The PDK used here is IHP SG13G2 with a modified .lib file: the timing, capacitance and power values were changed, while the .lef, .gds and wire RC files are unchanged. All results below are for the modified .lib, and differ from what the original PDK gives.

## src/rtl/cache_pkg.sv

```systemverilog
// Shared fetch command encodings and fetch FSM state type.
// Used by cache_fetch_unit (optional rlast check: CACHE_FETCH_RLAST_CHK_EN).
package cache_pkg;

  localparam logic [1:0] FETCH_NOP  = 2'b00;
  localparam logic [1:0] FETCH_FILL = 2'b01;
  localparam logic [1:0] FETCH_ZERO = 2'b10;

  typedef enum logic [2:0] {
    ST_IDLE = 3'd0,
    ST_ADDR = 3'd1,
    ST_DATA = 3'd2,
    ST_ZERO = 3'd3,
    ST_DONE = 3'd4
  } fetch_state_e;

endpackage

```

## src/rtl/cache_fetch_unit.sv

```systemverilog
// Line fetch engine: fills or zeroes one cache line slot per request.
// Define CACHE_FETCH_RLAST_CHK_EN to enable the sticky bus_rlast check.
module cache_fetch_unit
  import cache_pkg::*;
#(
  parameter int addr_width = 32,
  parameter int list_depth = 4,
  parameter int data_width = 32,
  parameter int list_width = 32
) (
  input  logic                       clk,
  input  logic                       rst_n,
  input  logic                       fetch_req,
  input  logic [1:0]                 fetch_cmd,
  input  logic [$clog2(list_depth)-1:0] fetch_tag,
  input  logic [addr_width-1:0]      fetch_addr,
  output logic                       fetch_gnt,
  output logic                       fetch_done,
  output logic [$clog2(list_depth)-1:0] done_tag,
  output logic                       bus_req,
  output logic [addr_width-1:0]      bus_addr,
  input  logic                       bus_gnt,
  input  logic                       bus_rvalid,
  output logic                       bus_rready,
  input  logic [data_width-1:0]      bus_rdata,
  input  logic                       bus_rlast,
  output logic [$clog2(list_depth)+$clog2(list_width)-1:0] fill_waddr,
  output logic                       fill_wen,
  output logic [data_width-1:0]      fill_wdata,
  input  logic                       fill_wready,
  output logic                       fetch_err
);

  localparam int TW = $clog2(list_depth);
  localparam int BW = $clog2(list_width);
  localparam logic [BW-1:0] LAST = BW'(list_width - 1);

  fetch_state_e state_q;
  fetch_state_e state_d;

  logic [TW-1:0]            tag_q;
  logic [addr_width-BW-1:0] line_q;
  logic [BW-1:0]            beat_q;
  logic                     wen_q;
  logic [data_width-1:0]    wdata_q;

  logic grant;
  logic wr_acc;
  logic last_wr;
  logic hold_last;
  logic rready;
  logic beat_acc;

  assign grant     = rst_n && (state_q == ST_IDLE) && fetch_req;
  assign wr_acc    = wen_q && fill_wready;
  assign last_wr   = wr_acc && (beat_q == LAST);
  assign hold_last = wen_q && (beat_q == LAST);

  // Once the final beat sits in the register, no further beat is taken.
  assign rready   = (state_q == ST_DATA)
                 && (!wen_q || fill_wready)
                 && !hold_last;
  assign beat_acc = bus_rvalid && rready;

  always_comb begin
    state_d = state_q;
    unique case (state_q)
      ST_IDLE: begin
        if (fetch_req) begin
          case (fetch_cmd)
            FETCH_FILL: state_d = ST_ADDR;
            FETCH_ZERO: state_d = ST_ZERO;
            default:    state_d = ST_DONE;
          endcase
        end
      end
      ST_ADDR: if (bus_gnt) state_d = ST_DATA;
      ST_DATA: if (last_wr) state_d = ST_DONE;
      ST_ZERO: if (last_wr) state_d = ST_DONE;
      ST_DONE: state_d = ST_IDLE;
      default: state_d = ST_IDLE;
    endcase
  end

  always_ff @(posedge clk or negedge rst_n) begin
    if (!rst_n) begin
      state_q <= ST_IDLE;
      tag_q   <= '0;
      line_q  <= '0;
    end else begin
      state_q <= state_d;
      if (grant) begin
        tag_q  <= fetch_tag;
        line_q <= fetch_addr[addr_width-1:BW];
      end
    end
  end

  always_ff @(posedge clk or negedge rst_n) begin
    if (!rst_n) begin
      beat_q <= '0;
    end else if (wr_acc) begin
      beat_q <= beat_q + 1'b1;
    end
  end

  // Single output register feeding the line array.
  always_ff @(posedge clk or negedge rst_n) begin
    if (!rst_n) begin
      wen_q   <= 1'b0;
      wdata_q <= '0;
    end else begin
      unique case (state_q)
        ST_IDLE: begin
          if (grant && fetch_cmd == FETCH_ZERO) begin
            wen_q   <= 1'b1;
            wdata_q <= '0;
          end
        end
        ST_DATA: begin
          if (beat_acc) begin
            wen_q   <= 1'b1;
            wdata_q <= bus_rdata;
          end else if (wr_acc) begin
            wen_q <= 1'b0;
          end
        end
        ST_ZERO: if (last_wr) wen_q <= 1'b0;
        default: wen_q <= 1'b0;
      endcase
    end
  end

  assign fetch_gnt  = grant;
  assign fetch_done = (state_q == ST_DONE);
  assign done_tag   = fetch_done ? tag_q : '0;
  assign bus_req    = (state_q == ST_ADDR);
  assign bus_addr   = {line_q, {BW{1'b0}}};
  assign bus_rready = rready;
  assign fill_waddr = {tag_q, beat_q};
  assign fill_wen   = wen_q;
  assign fill_wdata = wdata_q;

  logic unused_addr;
  assign unused_addr = ^fetch_addr[BW-1:0];

`ifdef CACHE_FETCH_RLAST_CHK_EN
  logic          err_q;
  logic [BW-1:0] rx_idx;

  // Index of the incoming beat: beats written plus the one held.
  assign rx_idx = beat_q + BW'(wen_q);

  always_ff @(posedge clk or negedge rst_n) begin
    if (!rst_n) begin
      err_q <= 1'b0;
    end else if (beat_acc && (bus_rlast != (rx_idx == LAST))) begin
      err_q <= 1'b1;
    end
  end

  assign fetch_err = err_q;
`else
  logic unused_rlast;
  assign unused_rlast = bus_rlast;
  assign fetch_err    = 1'b0;
`endif

endmodule

```

## config.mk

```make
export PLATFORM = ihp-sg13g2
export DESIGN_NAME = cache_fetch_unit
export DESIGN_NICKNAME = d
export VERILOG_FILES = /design/src/rtl/cache_pkg.sv /design/src/rtl/cache_fetch_unit.sv
export SDC_FILE = /design/constraint.sdc
export NUM_CORES = 1
export LEC_CHECK = 0
export BUFFER_PORTS_ARGS = -buffer_cell sg13g2_buf_2
export CAP_MARGIN = 10
export CORE_MARGIN = 20
export CORE_UTILIZATION = 44
export CTS_BUF_LIST = sg13g2_buf_8
export DETAILED_ROUTE_END_ITERATION = 8
export LIB_FILES = /design/modified/sg13g2_stdcell_typ_1p20V_25C.lib
export PLACE_DENSITY = 0.79
export RECOVER_POWER = 25
export SETUP_SLACK_MARGIN = 0.05
export SLEW_MARGIN = 20
export SYNTH_ARGS = -nofsm -noshare
export SYNTH_HDL_FRONTEND = slang
export SYNTH_SLANG_ARGS = --single-unit
```

## constraint.sdc

```tcl
create_clock -name clk -period 0.8 [get_ports clk]
set_input_delay 0 -clock clk [delete_from_list [all_inputs] [get_ports clk]]
set_output_delay 0 -clock clk [all_outputs]
set_load 0.03 [all_outputs]
```

## ihp-sg13g2_excerpts/config.mk

```make
# Excerpt of ihp-sg13g2/config.mk
# The design's config.mk overrides what is set with ?=.
export DONT_USE_CELLS += \
sg13g2_lgcp_1 \
sg13g2_sighold \
sg13g2_slgcp_1 \
sg13g2_dfrbp_2
export CORE_MARGIN ?= 17.5
export PLACE_DENSITY ?= 0.65
export MIN_ROUTING_LAYER    ?= Metal2
export MAX_ROUTING_LAYER    ?= Metal5
```

## ihp-sg13g2_excerpts/tech.lef

```lef
# Excerpt of ihp-sg13g2/lef/sg13g2_tech.lef
LAYER Metal1
  TYPE ROUTING ;
  DIRECTION HORIZONTAL ;
  PITCH 0.42 ;
  WIDTH 0.16 ;
END Metal1
LAYER Metal2
  TYPE ROUTING ;
  DIRECTION VERTICAL ;
  PITCH 0.48 ;
  WIDTH 0.20 ;
END Metal2
LAYER Metal3
  TYPE ROUTING ;
  DIRECTION HORIZONTAL ;
  PITCH 0.42 ;
  WIDTH 0.20 ;
END Metal3
LAYER Metal4
  TYPE ROUTING ;
  DIRECTION VERTICAL ;
  PITCH 0.48 ;
  WIDTH 0.20 ;
END Metal4
LAYER Metal5
  TYPE ROUTING ;
  DIRECTION HORIZONTAL ;
  PITCH 0.42 ;
  WIDTH 0.20 ;
END Metal5
# Excerpt of ihp-sg13g2/lef/sg13g2_stdcell.lef
SITE CoreSite
  CLASS CORE ;
  SIZE 0.48 BY 3.78 ;
END CoreSite
```

## ihp-sg13g2_excerpts/setRC.tcl

```tcl
# Excerpt of ihp-sg13g2/setRC.tcl
# kohm/um and pF/um, for estimates until the routed wires are extracted.
set_layer_rc -layer Metal2 -resistance 2.53519E-03 -capacitance 1.69121E-04
set_layer_rc -layer Metal3 -resistance 1.54329E-03 -capacitance 1.82832E-04
set_layer_rc -layer Metal4 -resistance 6.31424E-04 -capacitance 1.66454E-04
set_layer_rc -layer Metal5 -resistance 6.84051E-04 -capacitance 8.57431E-05
set_wire_rc -signal -resistance 2.07259E-03 -capacitance 1.73072E-04
set_wire_rc -clock -resistance 2.48603E-03 -capacitance 1.44812E-04
```

## ihp-sg13g2_excerpts/modified/cells.lib

```liberty
/* modified .lib: these are not the original PDK's values */
/* Excerpt of the modified library that the flow read. Cells: for some kinds of gate, the type with
   the most instances after synthesis of the first run. It also covers part of the worst setup path
   after synthesis of the first run. Some of that path's arcs have their delay table, with only the
   index points near the path's slews and loads. Of an arc's conditions, only those that set its
   delay on the path are kept. The other tables are samples, cut to their first index points.
   Everything else is left out. */
/* /design/modified/sg13g2_stdcell_typ_1p20V_25C.lib (modified) */
library (sg13g2_stdcell_typ_1p20V_25C) {
  delay_model : table_lookup;
  capacitive_load_unit (1,pf);
  leakage_power_unit : "1pW";
  time_unit : "1ns";
  voltage_unit : "1V";
  input_threshold_pct_fall : 50;
  input_threshold_pct_rise : 50;
  nom_voltage : 1.2;
  output_threshold_pct_fall : 50;
  output_threshold_pct_rise : 50;
  slew_lower_threshold_pct_fall : 20;
  slew_lower_threshold_pct_rise : 20;
  slew_upper_threshold_pct_fall : 80;
  slew_upper_threshold_pct_rise : 80;
  power_lut_template (POWER_7x7ds1) {
    variable_1 : input_transition_time;
    variable_2 : total_output_net_capacitance;
  }
  lu_table_template (TIMING_DELAY_7x7ds1) {
    variable_1 : input_net_transition;
    variable_2 : total_output_net_capacitance;
  }
  power_lut_template (passive_POWER_7x1ds1) {
    variable_1 : input_transition_time;
  }
  cell (sg13g2_a21oi_1) {
    area : 9.072;
    cell_leakage_power : 75.5548;
    pin (Y) {
      direction : "output";
      function : "!((A1*A2)+B1)";
      max_capacitance : 0.3;
      timing () {
        related_pin : "A1";
        timing_sense : negative_unate;
        timing_type : combinational;
        cell_rise (TIMING_DELAY_7x7ds1) {
          index_1 ("0.0186, 0.0966, 0.174");
          index_2 ("0.001, 0.0234, 0.039");
          values ( \
            "0.0267388, 0.101861, 0.15318", \
            "0.0414092, 0.120362, 0.171923", \
            "0.0494399, 0.135918, 0.188134" \
          );
        }
      }
    }
    pin (A1) {
      direction : "input";
      capacitance : 0.00313448;
    }
    pin (A2) {
      direction : "input";
      capacitance : 0.00317147;
    }
    pin (B1) {
      direction : "input";
      capacitance : 0.00299342;
    }
  }
  cell (sg13g2_and2_1) {
    area : 9.072;
    cell_leakage_power : 83.9421;
    pin (X) {
      direction : "output";
      function : "(A*B)";
      max_capacitance : 0.3;
    }
    pin (A) {
      direction : "input";
      capacitance : 0.00282224;
    }
    pin (B) {
      direction : "input";
      capacitance : 0.00281509;
    }
  }
  cell (sg13g2_and3_1) {
    area : 12.7008;
    pin (X) {
      direction : "output";
      function : "(A*B*C)";
      max_capacitance : 0.3;
      timing () {
        related_pin : "A";
        timing_sense : positive_unate;
        timing_type : combinational;
        cell_rise (TIMING_DELAY_7x7ds1) {
          index_1 ("0.0186, 0.0966, 0.174");
          index_2 ("0.001, 0.0234, 0.039");
          values ( \
            "0.0458492, 0.0844091, 0.10683", \
            "0.062067, 0.100887, 0.123455", \
            "0.073873, 0.113476, 0.136055" \
          );
        }
      }
    }
    pin (A) {
      direction : "input";
      capacitance : 0.00281465;
    }
    pin (B) {
      direction : "input";
      capacitance : 0.002791;
    }
    pin (C) {
      direction : "input";
      capacitance : 0.00279995;
    }
  }
  cell (sg13g2_buf_1) {
    area : 7.2576;
    cell_leakage_power : 69.4997;
    pin (X) {
      direction : "output";
      function : "A";
      max_capacitance : 0.3;
      timing () {
        related_pin : "A";
        timing_sense : positive_unate;
        timing_type : combinational;
        cell_rise (TIMING_DELAY_7x7ds1) {
          index_1 ("0.0186, 0.0966");
          index_2 ("0.001, 0.0234");
          values ( \
            "0.0268385, 0.0622701", \
            "0.0448061, 0.0805831" \
          );
        }
      }
    }
    pin (A) {
      direction : "input";
      capacitance : 0.00205968;
    }
  }
  cell (sg13g2_dfrbpq_1) {
    area : 48.9888;
    cell_leakage_power : 617.724;
    pin (Q) {
      direction : "output";
      function : "IQ";
      max_capacitance : 0.3;
      timing () {
        related_pin : "CLK";
        timing_sense : non_unate;
        timing_type : rising_edge;
        cell_rise (TIMING_DELAY_7x7ds1) {
          index_1 ("0.0186, 0.0966, 0.174");
          index_2 ("0.039, 0.0648");
          values ( \
            "0.230439, 0.292966", \
            "0.263727, 0.325942", \
            "0.285944, 0.34815" \
          );
        }
      }
    }
    pin (CLK) {
      direction : "input";
      capacitance : 0.00312974;
      internal_power () {
        rise_power (passive_POWER_7x1ds1) {
          index_1 ("0.0186, 0.0966, 0.174");
          values ( \
            "0.0134771, 0.0130058, 0.013038" \
          );
        }
      }
    }
    pin (D) {
      direction : "input";
      capacitance : 0.00160417;
    }
    pin (RESET_B) {
      direction : "input";
      capacitance : 0.00574793;
    }
    ff (IQ,IQN) {
      clear : "RESET_B'";
      clocked_on : "CLK";
      next_state : "D";
    }
  }
  cell (sg13g2_inv_1) {
    area : 5.4432;
    cell_leakage_power : 60.4831;
    pin (Y) {
      direction : "output";
      function : "!(A)";
      max_capacitance : 0.3;
      timing () {
        related_pin : "A";
        timing_sense : negative_unate;
        timing_type : combinational;
        cell_rise (TIMING_DELAY_7x7ds1) {
          index_1 ("0.0186, 0.0966, 0.174");
          index_2 ("0.001, 0.0234, 0.039");
          values ( \
            "0.010488, 0.0432974, 0.0653499", \
            "0.020315, 0.0649633, 0.0878944", \
            "0.0252242, 0.0821253, 0.107731" \
          );
        }
      }
    }
    pin (A) {
      direction : "input";
      capacitance : 0.00289612;
    }
  }
  cell (sg13g2_mux2_1) {
    area : 18.144;
    cell_leakage_power : 150.267;
    pin (X) {
      direction : "output";
      function : "(!S*A0)+(S*A1)";
      max_capacitance : 0.3;
      timing () {
        related_pin : "S";
        timing_sense : negative_unate;
        timing_type : combinational;
        when : "(A0 * !A1)";
        cell_fall (TIMING_DELAY_7x7ds1) {
          index_1 ("0.0186, 0.0966, 0.174");
          index_2 ("0.001, 0.0234");
          values ( \
            "0.0706896, 0.104389", \
            "0.0877159, 0.121378", \
            "0.0985657, 0.132168" \
          );
        }
      }
      internal_power () {
        related_pin : "S";
        rise_power (POWER_7x7ds1) {
          index_1 ("0.0186, 0.0966");
          index_2 ("0.001, 0.0234");
          values ( \
            "0.0109829, 0.0114434", \
            "0.0108724, 0.0113095" \
          );
        }
      }
    }
    pin (A0) {
      direction : "input";
      capacitance : 0.00258591;
    }
    pin (A1) {
      direction : "input";
      capacitance : 0.00268269;
    }
    pin (S) {
      direction : "input";
      capacitance : 0.00469679;
    }
  }
  cell (sg13g2_nand2b_1) {
    area : 9.072;
    cell_leakage_power : 138.907;
    pin (Y) {
      direction : "output";
      function : "!(!A_N*B)";
      max_capacitance : 0.3;
    }
    pin (A_N) {
      direction : "input";
      capacitance : 0.00244398;
    }
    pin (B) {
      direction : "input";
      capacitance : 0.00329765;
    }
  }
  cell (sg13g2_nand4_1) {
    area : 10.8864;
    pin (Y) {
      direction : "output";
      function : "!(A*B*C*D)";
      max_capacitance : 0.3;
      timing () {
        related_pin : "D";
        timing_sense : negative_unate;
        timing_type : combinational;
        cell_fall (TIMING_DELAY_7x7ds1) {
          index_1 ("0.0186, 0.0966");
          index_2 ("0.001, 0.0234");
          values ( \
            "0.0439668, 0.138272", \
            "0.0576608, 0.153692" \
          );
        }
      }
    }
    pin (A) {
      direction : "input";
      capacitance : 0.00312942;
    }
    pin (B) {
      direction : "input";
      capacitance : 0.00328127;
    }
    pin (C) {
      direction : "input";
      capacitance : 0.00330169;
    }
    pin (D) {
      direction : "input";
      capacitance : 0.00326928;
    }
  }
  cell (sg13g2_nor2b_1) {
    area : 9.072;
    cell_leakage_power : 80.76;
    pin (Y) {
      direction : "output";
      function : "!(A+!B_N)";
      max_capacitance : 0.3;
      timing () {
        related_pin : "A";
        timing_sense : negative_unate;
        timing_type : combinational;
        cell_rise (TIMING_DELAY_7x7ds1) {
          index_1 ("0.0186, 0.0966");
          index_2 ("0.001, 0.0234");
          values ( \
            "0.017661, 0.084044", \
            "0.0291271, 0.10168" \
          );
        }
      }
      internal_power () {
        related_pin : "B_N";
        rise_power (POWER_7x7ds1) {
          index_1 ("0.0186, 0.0966, 0.174");
          index_2 ("0.001, 0.0234");
          values ( \
            "0.00589388, 0.00611982", \
            "0.0057593, 0.0060485", \
            "0.00571425, 0.00597988" \
          );
        }
      }
    }
    pin (A) {
      direction : "input";
      capacitance : 0.00245572;
    }
    pin (B_N) {
      direction : "input";
      capacitance : 0.00190338;
    }
  }
  cell (sg13g2_o21ai_1) {
    area : 9.072;
    cell_leakage_power : 131.706;
    pin (Y) {
      direction : "output";
      function : "!((A1+A2)*B1)";
      max_capacitance : 0.3;
      timing () {
        related_pin : "A1";
        timing_sense : negative_unate;
        timing_type : combinational;
        cell_rise (TIMING_DELAY_7x7ds1) {
          index_1 ("0.0186, 0.0966");
          index_2 ("0.001, 0.0234, 0.039");
          values ( \
            "0.062831, 0.210209, 0.311125", \
            "0.0896274, 0.24067, 0.341852" \
          );
        }
      }
    }
    pin (A1) {
      direction : "input";
      capacitance : 0.00289953;
    }
    pin (A2) {
      direction : "input";
      capacitance : 0.00287292;
    }
    pin (B1) {
      direction : "input";
      capacitance : 0.00276028;
    }
  }
  cell (sg13g2_or2_1) {
    area : 9.072;
    cell_leakage_power : 101.108;
    pin (X) {
      direction : "output";
      function : "(A+B)";
      max_capacitance : 0.3;
      timing () {
        related_pin : "A";
        timing_sense : positive_unate;
        timing_type : combinational;
        cell_rise (TIMING_DELAY_7x7ds1) {
          index_1 ("0.0186, 0.0966, 0.174");
          index_2 ("0.001, 0.0234, 0.039");
          values ( \
            "0.0496027, 0.10766, 0.145881", \
            "0.0823068, 0.140825, 0.179092", \
            "0.103397, 0.16268, 0.200912" \
          );
        }
      }
    }
    pin (A) {
      direction : "input";
      capacitance : 0.00251812;
    }
    pin (B) {
      direction : "input";
      capacitance : 0.00234306;
    }
  }
  cell (sg13g2_tielo) {
    area : 7.2576;
    cell_leakage_power : 53.7986;
    pin (L_LO) {
      direction : "output";
      function : "0";
    }
  }
  cell (sg13g2_xnor2_1) {
    area : 14.5152;
    cell_leakage_power : 148.023;
    pin (Y) {
      direction : "output";
      function : "!(A^B)";
      max_capacitance : 0.3;
      timing () {
        related_pin : "A";
        timing_sense : non_unate;
        timing_type : combinational;
        cell_rise (TIMING_DELAY_7x7ds1) {
          index_1 ("0.0186, 0.0966, 0.174");
          index_2 ("0.001, 0.0234, 0.039");
          values ( \
            "0.042429, 0.145404, 0.215551", \
            "0.0639115, 0.170495, 0.240926", \
            "0.0772568, 0.192166, 0.263206" \
          );
        }
      }
    }
    pin (A) {
      direction : "input";
      capacitance : 0.00697102;
    }
    pin (B) {
      direction : "input";
      capacitance : 0.0063095;
    }
  }
}
```

# results with the modified .lib
== Word-level counts from Yosys, hierarchy flattened ==
Cells that the tools add are included.

* $add $sub $neg: 1
* Eq/ne operators: 14
* Mux-type cells: 14
* Reductions and logical operators: 18

{| class="wikitable"
|+ Operators by type and width
! operator !! count
|-
| two-way mux 32 bit || 2
|-
| one-hot mux 32 bit (2 select lines) || 1
|-
| logical AND 1 bit || 9
|-
| two-way mux 3 bit || 3
|-
| one-hot mux 3 bit (3 select lines) || 1
|-
| AND reduction 3 bit || 3
|-
| equality test 3 x 2 -> 1 bit, second input constant || 2
|-
| != test 2 x 1 -> 1 bit, second input constant || 3
|-
| != test 2 bit, second input constant || 3
|-
| one-hot mux 3 bit (2 select lines) || 1
|-
| adder 5 x 1 -> 5 bit, second input constant || 1
|-
| equality test 5 bit, second input constant || 1
|-
| two-way mux 1 bit || 4
|-
| equality test 3 x 1 -> 1 bit, second input constant || 1
|-
| equality test 3 bit, second input constant || 1
|-
| logical NOT 3 bit || 1
|-
| != test 3 bit, second input constant || 1
|-
| one-hot mux 1 bit (3 select lines) || 1
|-
| equality test 2 x 1 -> 1 bit, second input constant || 1
|-
| equality test 2 bit, second input constant || 1
|-
| logical NOT 1 bit || 2
|-
| two-way mux 2 bit || 1
|-
| nonzero test 2 bit || 1
|-
| OR reduction 2 bit || 1
|-
| logical OR 1 bit || 1
|}

* Register bits after elaboration: 70
* Output and inout port bits: 79
* Logic and storage cells: 53

== Longest topological paths before layout ==
Gate-level depths: netlist of the first run.

* Depth after elaboration: 7
* Mapped depth: 6
* Mapped depth without buffers: 4

== Worst setup path before layout of the first run ==
Ideal clock, no wire load.

* Path type: reg2reg
* Start: register beat_q[2]
* End: register wdata_q[0], in the netlist fill_wdata[0]
* Setup time: 0.101 ns
* Data arrival time: 0.642 ns
* Data required time: 0.699 ns
* Path slack: 0.057 ns
* Stages on the path, launching flop included: 7
* Path buffers: 2
* Clock period less this slack: 0.743 ns
* Cells stage by stage: dfrbpq_1 and3_1 nand4_1 nand4_1 buf_1 buf_2 mux2_1

* Word-level cells in the longest chain between the ends: 7

{| class="wikitable"
|+ RTL lines
! element !! RTL line !! source
|-
| start: declaration || cache_fetch_unit.sv:43 || <nowiki>logic [BW-1:0] beat_q;</nowiki>
|-
| start signal: assignment || cache_fetch_unit.sv:103 || <nowiki>beat_q <= beat_q + 1'b1;</nowiki>
|-
| equality test 5 bit || cache_fetch_unit.sv:57 || <nowiki>assign hold_last = wen_q && (beat_q == LAST);</nowiki>
|-
| logical AND 1 bit || cache_fetch_unit.sv:57 ||
|-
| logical NOT 1 bit || cache_fetch_unit.sv:62 || <nowiki>&& !hold_last;</nowiki>
|-
| logical AND 1 bit || cache_fetch_unit.sv:62 ||
|-
| logical AND 1 bit || cache_fetch_unit.sv:63 || <nowiki>assign beat_acc = bus_rvalid && rready;</nowiki>
|-
| != test 2 bit (no source line) || n/a ||
|-
| AND reduction 3 bit (no source line) || n/a ||
|-
| end signal: assignment || cache_fetch_unit.sv:123 || <nowiki>wdata_q <= bus_rdata;</nowiki>
|-
| end: declaration || cache_fetch_unit.sv:45 || <nowiki>logic [data_width-1:0] wdata_q;</nowiki>
|}

Every way passes these cells.
A chain may end at the register's enable or synchronous reset.

== Worst setup path after layout of the first run ==
* Start: register state_q[0]
* End: register line_q[20]

* Word-level cells in the longest chain between the ends: 3

{| class="wikitable"
|+ RTL lines
! element !! RTL line !! source
|-
| start: declaration || cache_fetch_unit.sv:38 || <nowiki>fetch_state_e state_q;</nowiki>
|-
| start signal: assignment || cache_fetch_unit.sv:91 || <nowiki>state_q <= state_d;</nowiki>
|-
| logical NOT 3 bit || cache_fetch_unit.sv:54 || <nowiki>assign grant = rst_n && (state_q == ST_IDLE) && fetch_req;</nowiki>
|-
| logical AND 1 bit (2 in a row) || cache_fetch_unit.sv:54 ||
|-
| end signal: assignment || cache_fetch_unit.sv:94 || <nowiki>line_q <= fetch_addr[addr_width-1:BW];</nowiki>
|-
| end: declaration || cache_fetch_unit.sv:42 || <nowiki>logic [addr_width-BW-1:0] line_q;</nowiki>
|}

Every way passes these cells.

== Use of the excerpt's cells after synthesis of the first run ==
{| class="wikitable"
|+ Instances and area
! cell !! count !! area (µm²)
|-
| dfrbpq_1 || 70 || 3429.2
|-
| mux2_1 || 61 || 1106.8
|-
| nor2b_1 || 33 || 299.4
|-
| buf_1 || 8 || 58.1
|-
| xnor2_1 || 5 || 72.6
|-
| a21oi_1 || 4 || 36.3
|-
| and2_1 || 4 || 36.3
|-
| nand2b_1 || 4 || 36.3
|-
| and3_1 || 2 || 25.4
|-
| nand4_1 || 2 || 21.8
|-
| or2_1 || 2 || 18.1
|-
| inv_1 || 2 || 10.9
|-
| o21ai_1 || 1 || 9.1
|-
| tielo || 1 || 7.3
|-
| types not in the excerpt (11) || 32 || 381.0
|-
| total || 231 || 5548.4
|}

== Slew, load and delay along the worst setup path after synthesis of the first run ==
Ideal clock, no wire load.

* Path type: reg2reg
* Clock arrival at the launching flip-flop: 0.0000 ns

{| class="wikitable"
|+ Arcs
! cell !! timing arc !! edges !! input slew (ns) !! load capacitance (pF) !! arc delay (ns) !! arrival at the output (ns)
|-
| dfrbpq_1 || CLK->Q || rise->rise || 0.0000 || 0.0464 || 0.2404 || 0.2404
|-
| and3_1 || A->X || rise->rise || 0.1698 || 0.0062 || 0.0825 || 0.3229
|-
| nand4_1 || D->Y || rise->fall || 0.0245 || 0.0090 || 0.0789 || 0.4018
|-
| nand4_1 || C->Y || fall->rise || 0.0811 || 0.0021 || 0.0329 || 0.4347
|-
| buf_1 || A->X || rise->rise || 0.0226 || 0.0168 || 0.0527 || 0.4874
|-
| buf_2 || A->X || rise->rise || 0.0418 || 0.0474 || 0.0748 || 0.5622
|-
| mux2_1 || S->X || rise->fall || 0.0569 || 0.0016 || 0.0800 || 0.6422
|}

* Data arrival time: 0.6422 ns
* Data required time: 0.6988 ns
* Path slack: 0.0567 ns

# results with the modified .lib
==> impl_metrics.yaml, run 1 <==
status:
  status: "complete, but fails checks"
  violations: "fanout limit"
power:
  powerDensity_mw_per_mm2: 2280
  total_power_mw: 19.0
  max-vdd-ir-drop_mv: 23.0
  leakage_nw: 263
setup_path:
  crit_start: "state_q[0]$_DFFE_PN0P_"
  critical_path_class: "reg2reg"
  critPathCaptureType: "register"
  critPathMaxFanout: 8
  critical_path_required_ns: 0.81
  cp.arrival_ns: 0.70
  crit_path_start_kind: "register"
  r2r-start: "state_q[0]$_DFFE_PN0P_"
timing:
  rsz0062_at_grt: "no"
  slew_headroom_pct: 94.7
  slew_violations: 0
  period_share_pct: 86.8
  drv_fanout: 1
  hold_violations: 0
  fin_skew_ns: 0.00212
  tightest_slew_ns: 0.132
  holdWs_ns: 0.00745
  period_needed_ns: 0.694
  setup_viol: 0
  max_freq_ghz: 1.44
drt:
  wl_um: 13600
  drt_first_pass_iters: 4
  wl_metal3_um: 5200
  drcViolationCount: 0
  post_drt_wl_per_cell_um: 28.2
  vias: 2487
  drtAntennaViolNets: 0
  wl_metal4_um: 80
  viasPerCell: 5.17
  drt-initial-drc-count: 119
  wl_metal2_um: 8280
clock_tree:
  clk_latency_ns: 0.11
  cts_tree: "built"
  cts.sinks: 70
  root_buffer: "buf_8"
  clock_path_buffers: 2
  cts.repair.resized: 0
  cts_max_level: 4
  numCtsBuffers: 17
  clk_pin_slew_ns: 0.01
flow_run:
  cap_violations: 0
global_routing:
  antenna_found_initial: 0
  use_metal2_pct: 22.1
  grt_usage_pct: 7.93
  grt-busiest-layer: "Metal2"
  grt_pass1_vias: 2752
  grt_overflow: 0
  grt.metal4_usage_pct: 0
  grt_max_degree: 17
  grtUsagemetal3_pct: 11.0
  grt_pass1_wl_um: 20100
floorplanning:
  rows: 28
  core-area_mm2: 0.0118
  initial_core_util_pct: 46.9
  tap_cells: 0
  ios: 154
  die_w_um: 152
  dieArea_mm2: 0.0232
  die_height_um: 152
final_layout:
  final_common_cell: "buf_2"
  area_growth_pct: 50.7
  area.sequential_mm2: 0.00343
  layout.nets: 548
  finish.utilization_pct: 70.6
  post-route-cell-area_mm2: 0.00836
  diodes: 0
  layout_common_cells: "buf_2 (144), dfrbpq_1 (70), mux2_1 (61), dlygate4sd3_1 (53), buf_1 (35)"
  fillers: 495
  multi_input_area_mm2: 0.00189
  drive_gt1_share_pct: 34.7
min_path:
  hold_path_class: "in2reg"
  hold_start: "fetch_addr[7]"
placed_design:
  port-buffer-count: 141
  dpl.hpwl_um: 10100
  placed_area_mm2: 0.00702
  gp_congestion: 0.577
logic_synthesis:
  seq_area_frac_synth_pct: 61.8
  synth_cell_types: 25
  synth_area_mm2: 0.00555
  syn_avg_cell_area_um2: 24.0
  synth_seq_cells: 70
  yosysWarningCount: 1
  syn_inst: 231
worst max-delay path, cell delays in order (launching register included):
cell and delay (ns):
dfrbpq_1 0.15, buf_1 0.04, or2_1 0.10, nor3_1 0.07, buf_8 0.05, buf_1 0.09
mux2_1 0.09
state kept, by name, indices dropped and copies added (netlist names):
signal and flops:
state_q 3, line_q 27, tag_q 2, fill_wdata 32, beat_q 5, fill_wen 1
metrics by stage:
step	setup TNS (ns)	std cells	setup WS (ns)
after CTS	0	468	0.0987
after floorplan	0	236	0.0567
final	0	481	0.106
after global routing	0	481	0.0507
after detailed placement	-0.302	399	-0.0151
after global placement	0	399	0.00606
layer usage:
| metal | part of all wire, % | vias to the layer above |
|---|---|---|
| Metal5 | 0 | - |
| Metal4 | 0.59 | 0 |
| Metal3 | 38 | 17 |
| Metal2 | 61 | 1141 |
| Metal1 | - | 1329 |
power breakdown:
| part | total [mW] | internal (mW) | switching [mW] |
|---|---|---|---|
| Clock | 3.04 | 2.04 | 1.00 |
| Sequential | 9.24 | 8.72 | 0.523 |
| Combinational | 6.76 | 3.61 | 3.15 |
| Total | 19.0 | 14.4 | 4.67 |
kinds of logic after synthesis:
kind of cell	synth area share, %
other	0.131
AO/OA/AOI/OAI	1.34
XOR/XNOR	1.57
multiplexers	19.9
AND/OR/NAND/NOR	11.1
buffers and inverters	4.09
flip-flops	61.8
synthesized netlist by cell type:
cell type / count / share of area, %
dfrbpq_1: 70 / 62
mux2_1: 61 / 20
nor2b_1: 33 / 5.4
buf_1: 8 / 1.0
buf_2: 7 / 1.1
nor3_1: 5 / 0.82
xnor2_1: 5 / 1.3
a21oi_1: 4 / 0.65
and2_1: 4 / 0.65
buf_8: 4 / 1.7
nand2_1: 4 / 0.52
nand2b_1: 4 / 0.65
nand3_1: 4 / 0.65
a221oi_1: 2 / 0.52
and3_1: 2 / 0.46
inv_1: 2 / 0.20
nand3b_1: 2 / 0.46
nand4_1: 2 / 0.39
or2_1: 2 / 0.33
and4_1: 1 / 0.26
nor2_1: 1 / 0.13
nor4_2: 1 / 0.39
o21ai_1: 1 / 0.16
tielo: 1 / 0.13
xor2_1: 1 / 0.26
final timing paths:
kind                                               to  slack, ns  cells past startpoint
setup reg to reg               line_q[20]$_DFFE_PN0P_       0.11                      6
hold / removal                  line_q[2]$_DFFE_PN0P_      0.007                      2
setup / recovery               line_q[20]$_DFFE_PN0P_       0.11                      6
hold reg to reg                line_q[26]$_DFFE_PN0P_       0.23                      1
min in group asynchronous       line_q[2]$_DFFE_PN0P_       0.09                      1
max in group asynchronous  fill_wdata[16]$_DFFE_PN0P_       0.31                      4
layout make-up:
cell class / count / area share [%]
clock buffer: 17 / 4.80
tie: 6 / 0.521
timing repair buffer: 237 / 30.3
clock inverter: 10 / 0.651
multi-input combinational: 139 / 22.6
sequential: 70 / 41.0
inverter: 2 / 0.130
repair_timing:
item / in CTS / in global routing
setup endpoints to repair: 32 / 0
setup buffers: 2 / 0
endpoints found under the hold margin: 40 / 13
hold buffers: 40 / 13
Power figures use the tool's default switching activity.
==> run 2, diff against run 1 <==
- MAX_ROUTING_LAYER: not set -> Metal4
# results with the modified .lib
==> run 2 against run 1 <==
Against the previous run:
- the run still ends with fanout limit unresolved
- global-route usage up 3.1 points
- setup slack barely moved
- register-to-register slack about the same
- non-clock buffer count is 1 higher
- worst hold slack about the same
- total power increased by 0.13%
- maximum frequency barely moved
- die area stayed put
- utilization up 0.14 points
- final area rose by 0.20%
- sequential share of layout area is 0.080 points lower
- first-iteration DRC count grew 13%
==> impl_metrics.yaml, run 2 (synthesis gave the netlist of run 1 again) <==
power:
  power_switching_share_pct: 24.6
  p_sw_mw: 4.70
  seqPwrFrac_pct: 48.5
  leakage_nw: 262
  powerDensity_mw_per_mm2: 2280
  p_int_mw: 14.4
  max-vdd-ir-drop_mv: 24.5
  power_frac_comb_pct: 35.5
  clkPwrFrac_pct: 15.9
clock_tree:
  cts_max_level: 4
  cts.repair.resized: 0
  cts_tree: "built"
  clock_path_buffers: 2
  clk_latency_ns: 0.11
  cts.sinks: 70
  clk_pin_slew_ns: 0.01
  root_buffer: "buf_8"
  numCtsBuffers: 17
setup_path:
  worst_path_most_repeated_cell: "buf_1"
  r2r_cells: 6
  critical_path_depth: 6
  path_delay_family: "buffers and inverters"
  critPathCaptureType: "register"
  path_cells: "buf_1, or2_1, nor3_1, buf_8, buf_1, mux2_1"
  cp.arrival_ns: 0.70
  critical_path_required_ns: 0.81
  max_stage_delay_ns: 0.15
  critPathMaxFanout: 8
  path_buf_inv: 3
  critical_path_class: "reg2reg"
  crit_path_top_delay_cell: "dfrbpq_1"
  crit_path_start_kind: "register"
flow_run:
  cap_violations: 0
timing:
  slew_violations: 0
  tightest_slew_ns: 0.133
  hold_violations: 0
  drv_fanout: 1
  period_share_pct: 86.7
  setup_viol: 0
  holdWs_ns: 0.00743
  slew_headroom_pct: 94.7
  rsz0062_at_grt: "no"
  period_needed_ns: 0.694
  worst_slack_ns: 0.106
  max_freq_ghz: 1.44
  fin_skew_ns: 0.00182
placed_design:
  port-buffer-count: 141
  placed_area_mm2: 0.00702
  dpl.hpwl_um: 10100
  dp_slack_ns: -0.0151
  gp_congestion: 0.707
min_path:
  hold_depth: 2
  hold_path_class: "in2reg"
final_layout:
  post-route-cell-area_mm2: 0.00838
  diodes: 0
  final_common_cell: "buf_2"
  fillers: 495
  layout.nets: 549
  drive_gt1_share_pct: 34.6
  area_growth_pct: 50.9
  layout_common_cells: "buf_2 (144), dfrbpq_1 (70), mux2_1 (61), dlygate4sd3_1 (54), buf_1 (35)"
  largest_reg_flops: 32
floorplanning:
  rows: 28
  ios: 154
  initial_core_util_pct: 46.9
  die_w_um: 152
  tap_cells: 0
  dieArea_mm2: 0.0232
  die_height_um: 152
  core-area_mm2: 0.0118
drt:
  viasPerCell: 5.10
  drcViolationCount: 0
  drtAntennaViolNets: 0
  vias: 2456
  drt-initial-drc-count: 135
  wl_metal3_um: 5210
  wl_metal2_um: 8530
  drt_first_pass_iters: 4
  routed.top_layer: "Metal4"
  wl_um: 13800
  post_drt_wl_per_cell_um: 28.6
  wl_metal4_um: 50
status:
  status: "complete, but fails checks"
  violations: "fanout limit"
global_routing:
  grt_max_degree: 17
  grt_pass1_vias: 2769
  grt_pass1_wl_um: 20100
  grt_overflow: 0
  antenna_found_initial: 0
  grt_usage_pct: 11.0
## run 2: changes by cell type in the layout (fill, tap and decap cells not counted)
cell / previous run / this run
dlygate4sd3_1: 53 / 54
## run 2: worst paths after layout
kind | from | slack, ns | to
min in group asynchronous | rst_n | 0.09 | line_q[2]$_DFFE_PN0P_
max reg2reg | state_q[0]$_DFFE_PN0P_ | 0.11 | tag_q[0]$_DFFE_PN0P_
min | fetch_addr[7] | 0.007 | line_q[2]$_DFFE_PN0P_
max | state_q[0]$_DFFE_PN0P_ | 0.11 | tag_q[0]$_DFFE_PN0P_
max in group asynchronous | rst_n | 0.31 | fill_wdata[16]$_DFFE_PN0P_
min reg2reg | line_q[2]$_DFFE_PN0P_ | 0.23 | line_q[2]$_DFFE_PN0P_
## run 2: final cells by class
class | count | area [um2] | area share, %
Clock buffer | 17 | 401 | 4.79
Tie cell | 6 | 43.5 | 0.520
Inverter | 2 | 10.9 | 0.130
Clock inverter | 10 | 54.4 | 0.650
Timing Repair Buffer | 238 | 2550 | 30.5
Sequential cell | 70 | 3430 | 40.9
Multi-Input combinational cell | 139 | 1890 | 22.5
## run 2: stage by stage
step	power (mW)	setup TNS (ns)	std cells	util, %
finish	19.1	0	482	70.8
global route	19.8	0	482	70.8
CTS	19.1	0	468	68.9
detailed placement	15.8	-0.302	399	59.3
global placement	15.6	0	399	59.3
floorplan	13.3	0	236	-
## run 2: worst reg2reg max path, stage by stage (launching register included)
cell	delay, ns
dfrbpq_1	0.15
buf_1	0.04
or2_1	0.10
nor3_1	0.07
buf_8	0.05
buf_1	0.09
mux2_1	0.09
## run 2: repair_timing
action                                  4_1_cts  5_1_grt
endpoints found under the setup margin       32        0
setup buffers                                 2        0
hold endpoints to repair                     40       14
hold buffers                                 40       14
## run 2: power by group through the flow
| stage | Combinational, mW | Clock (mW) | Sequential, mW |
|---|---|---|---|
| 2_1_floorplan | 2.54 | 0 | 10.8 |
| 3_3_place_gp | 6.45 | 0 | 9.19 |
| 3_5_place_dp | 6.55 | 0 | 9.23 |
| 4_1_cts | 6.75 | 3.09 | 9.23 |
| 5_1_grt | 7.17 | 3.24 | 9.39 |
| 6_report | 6.78 | 3.04 | 9.25 |
## run 2: metal layers
metal / up-vias / track usage [%]
Metal2: 1117 / 22.2
Metal3: 10 / 11.0
Metal1: 1329 / -
Metal5: - / -
Metal4: 0 / 0
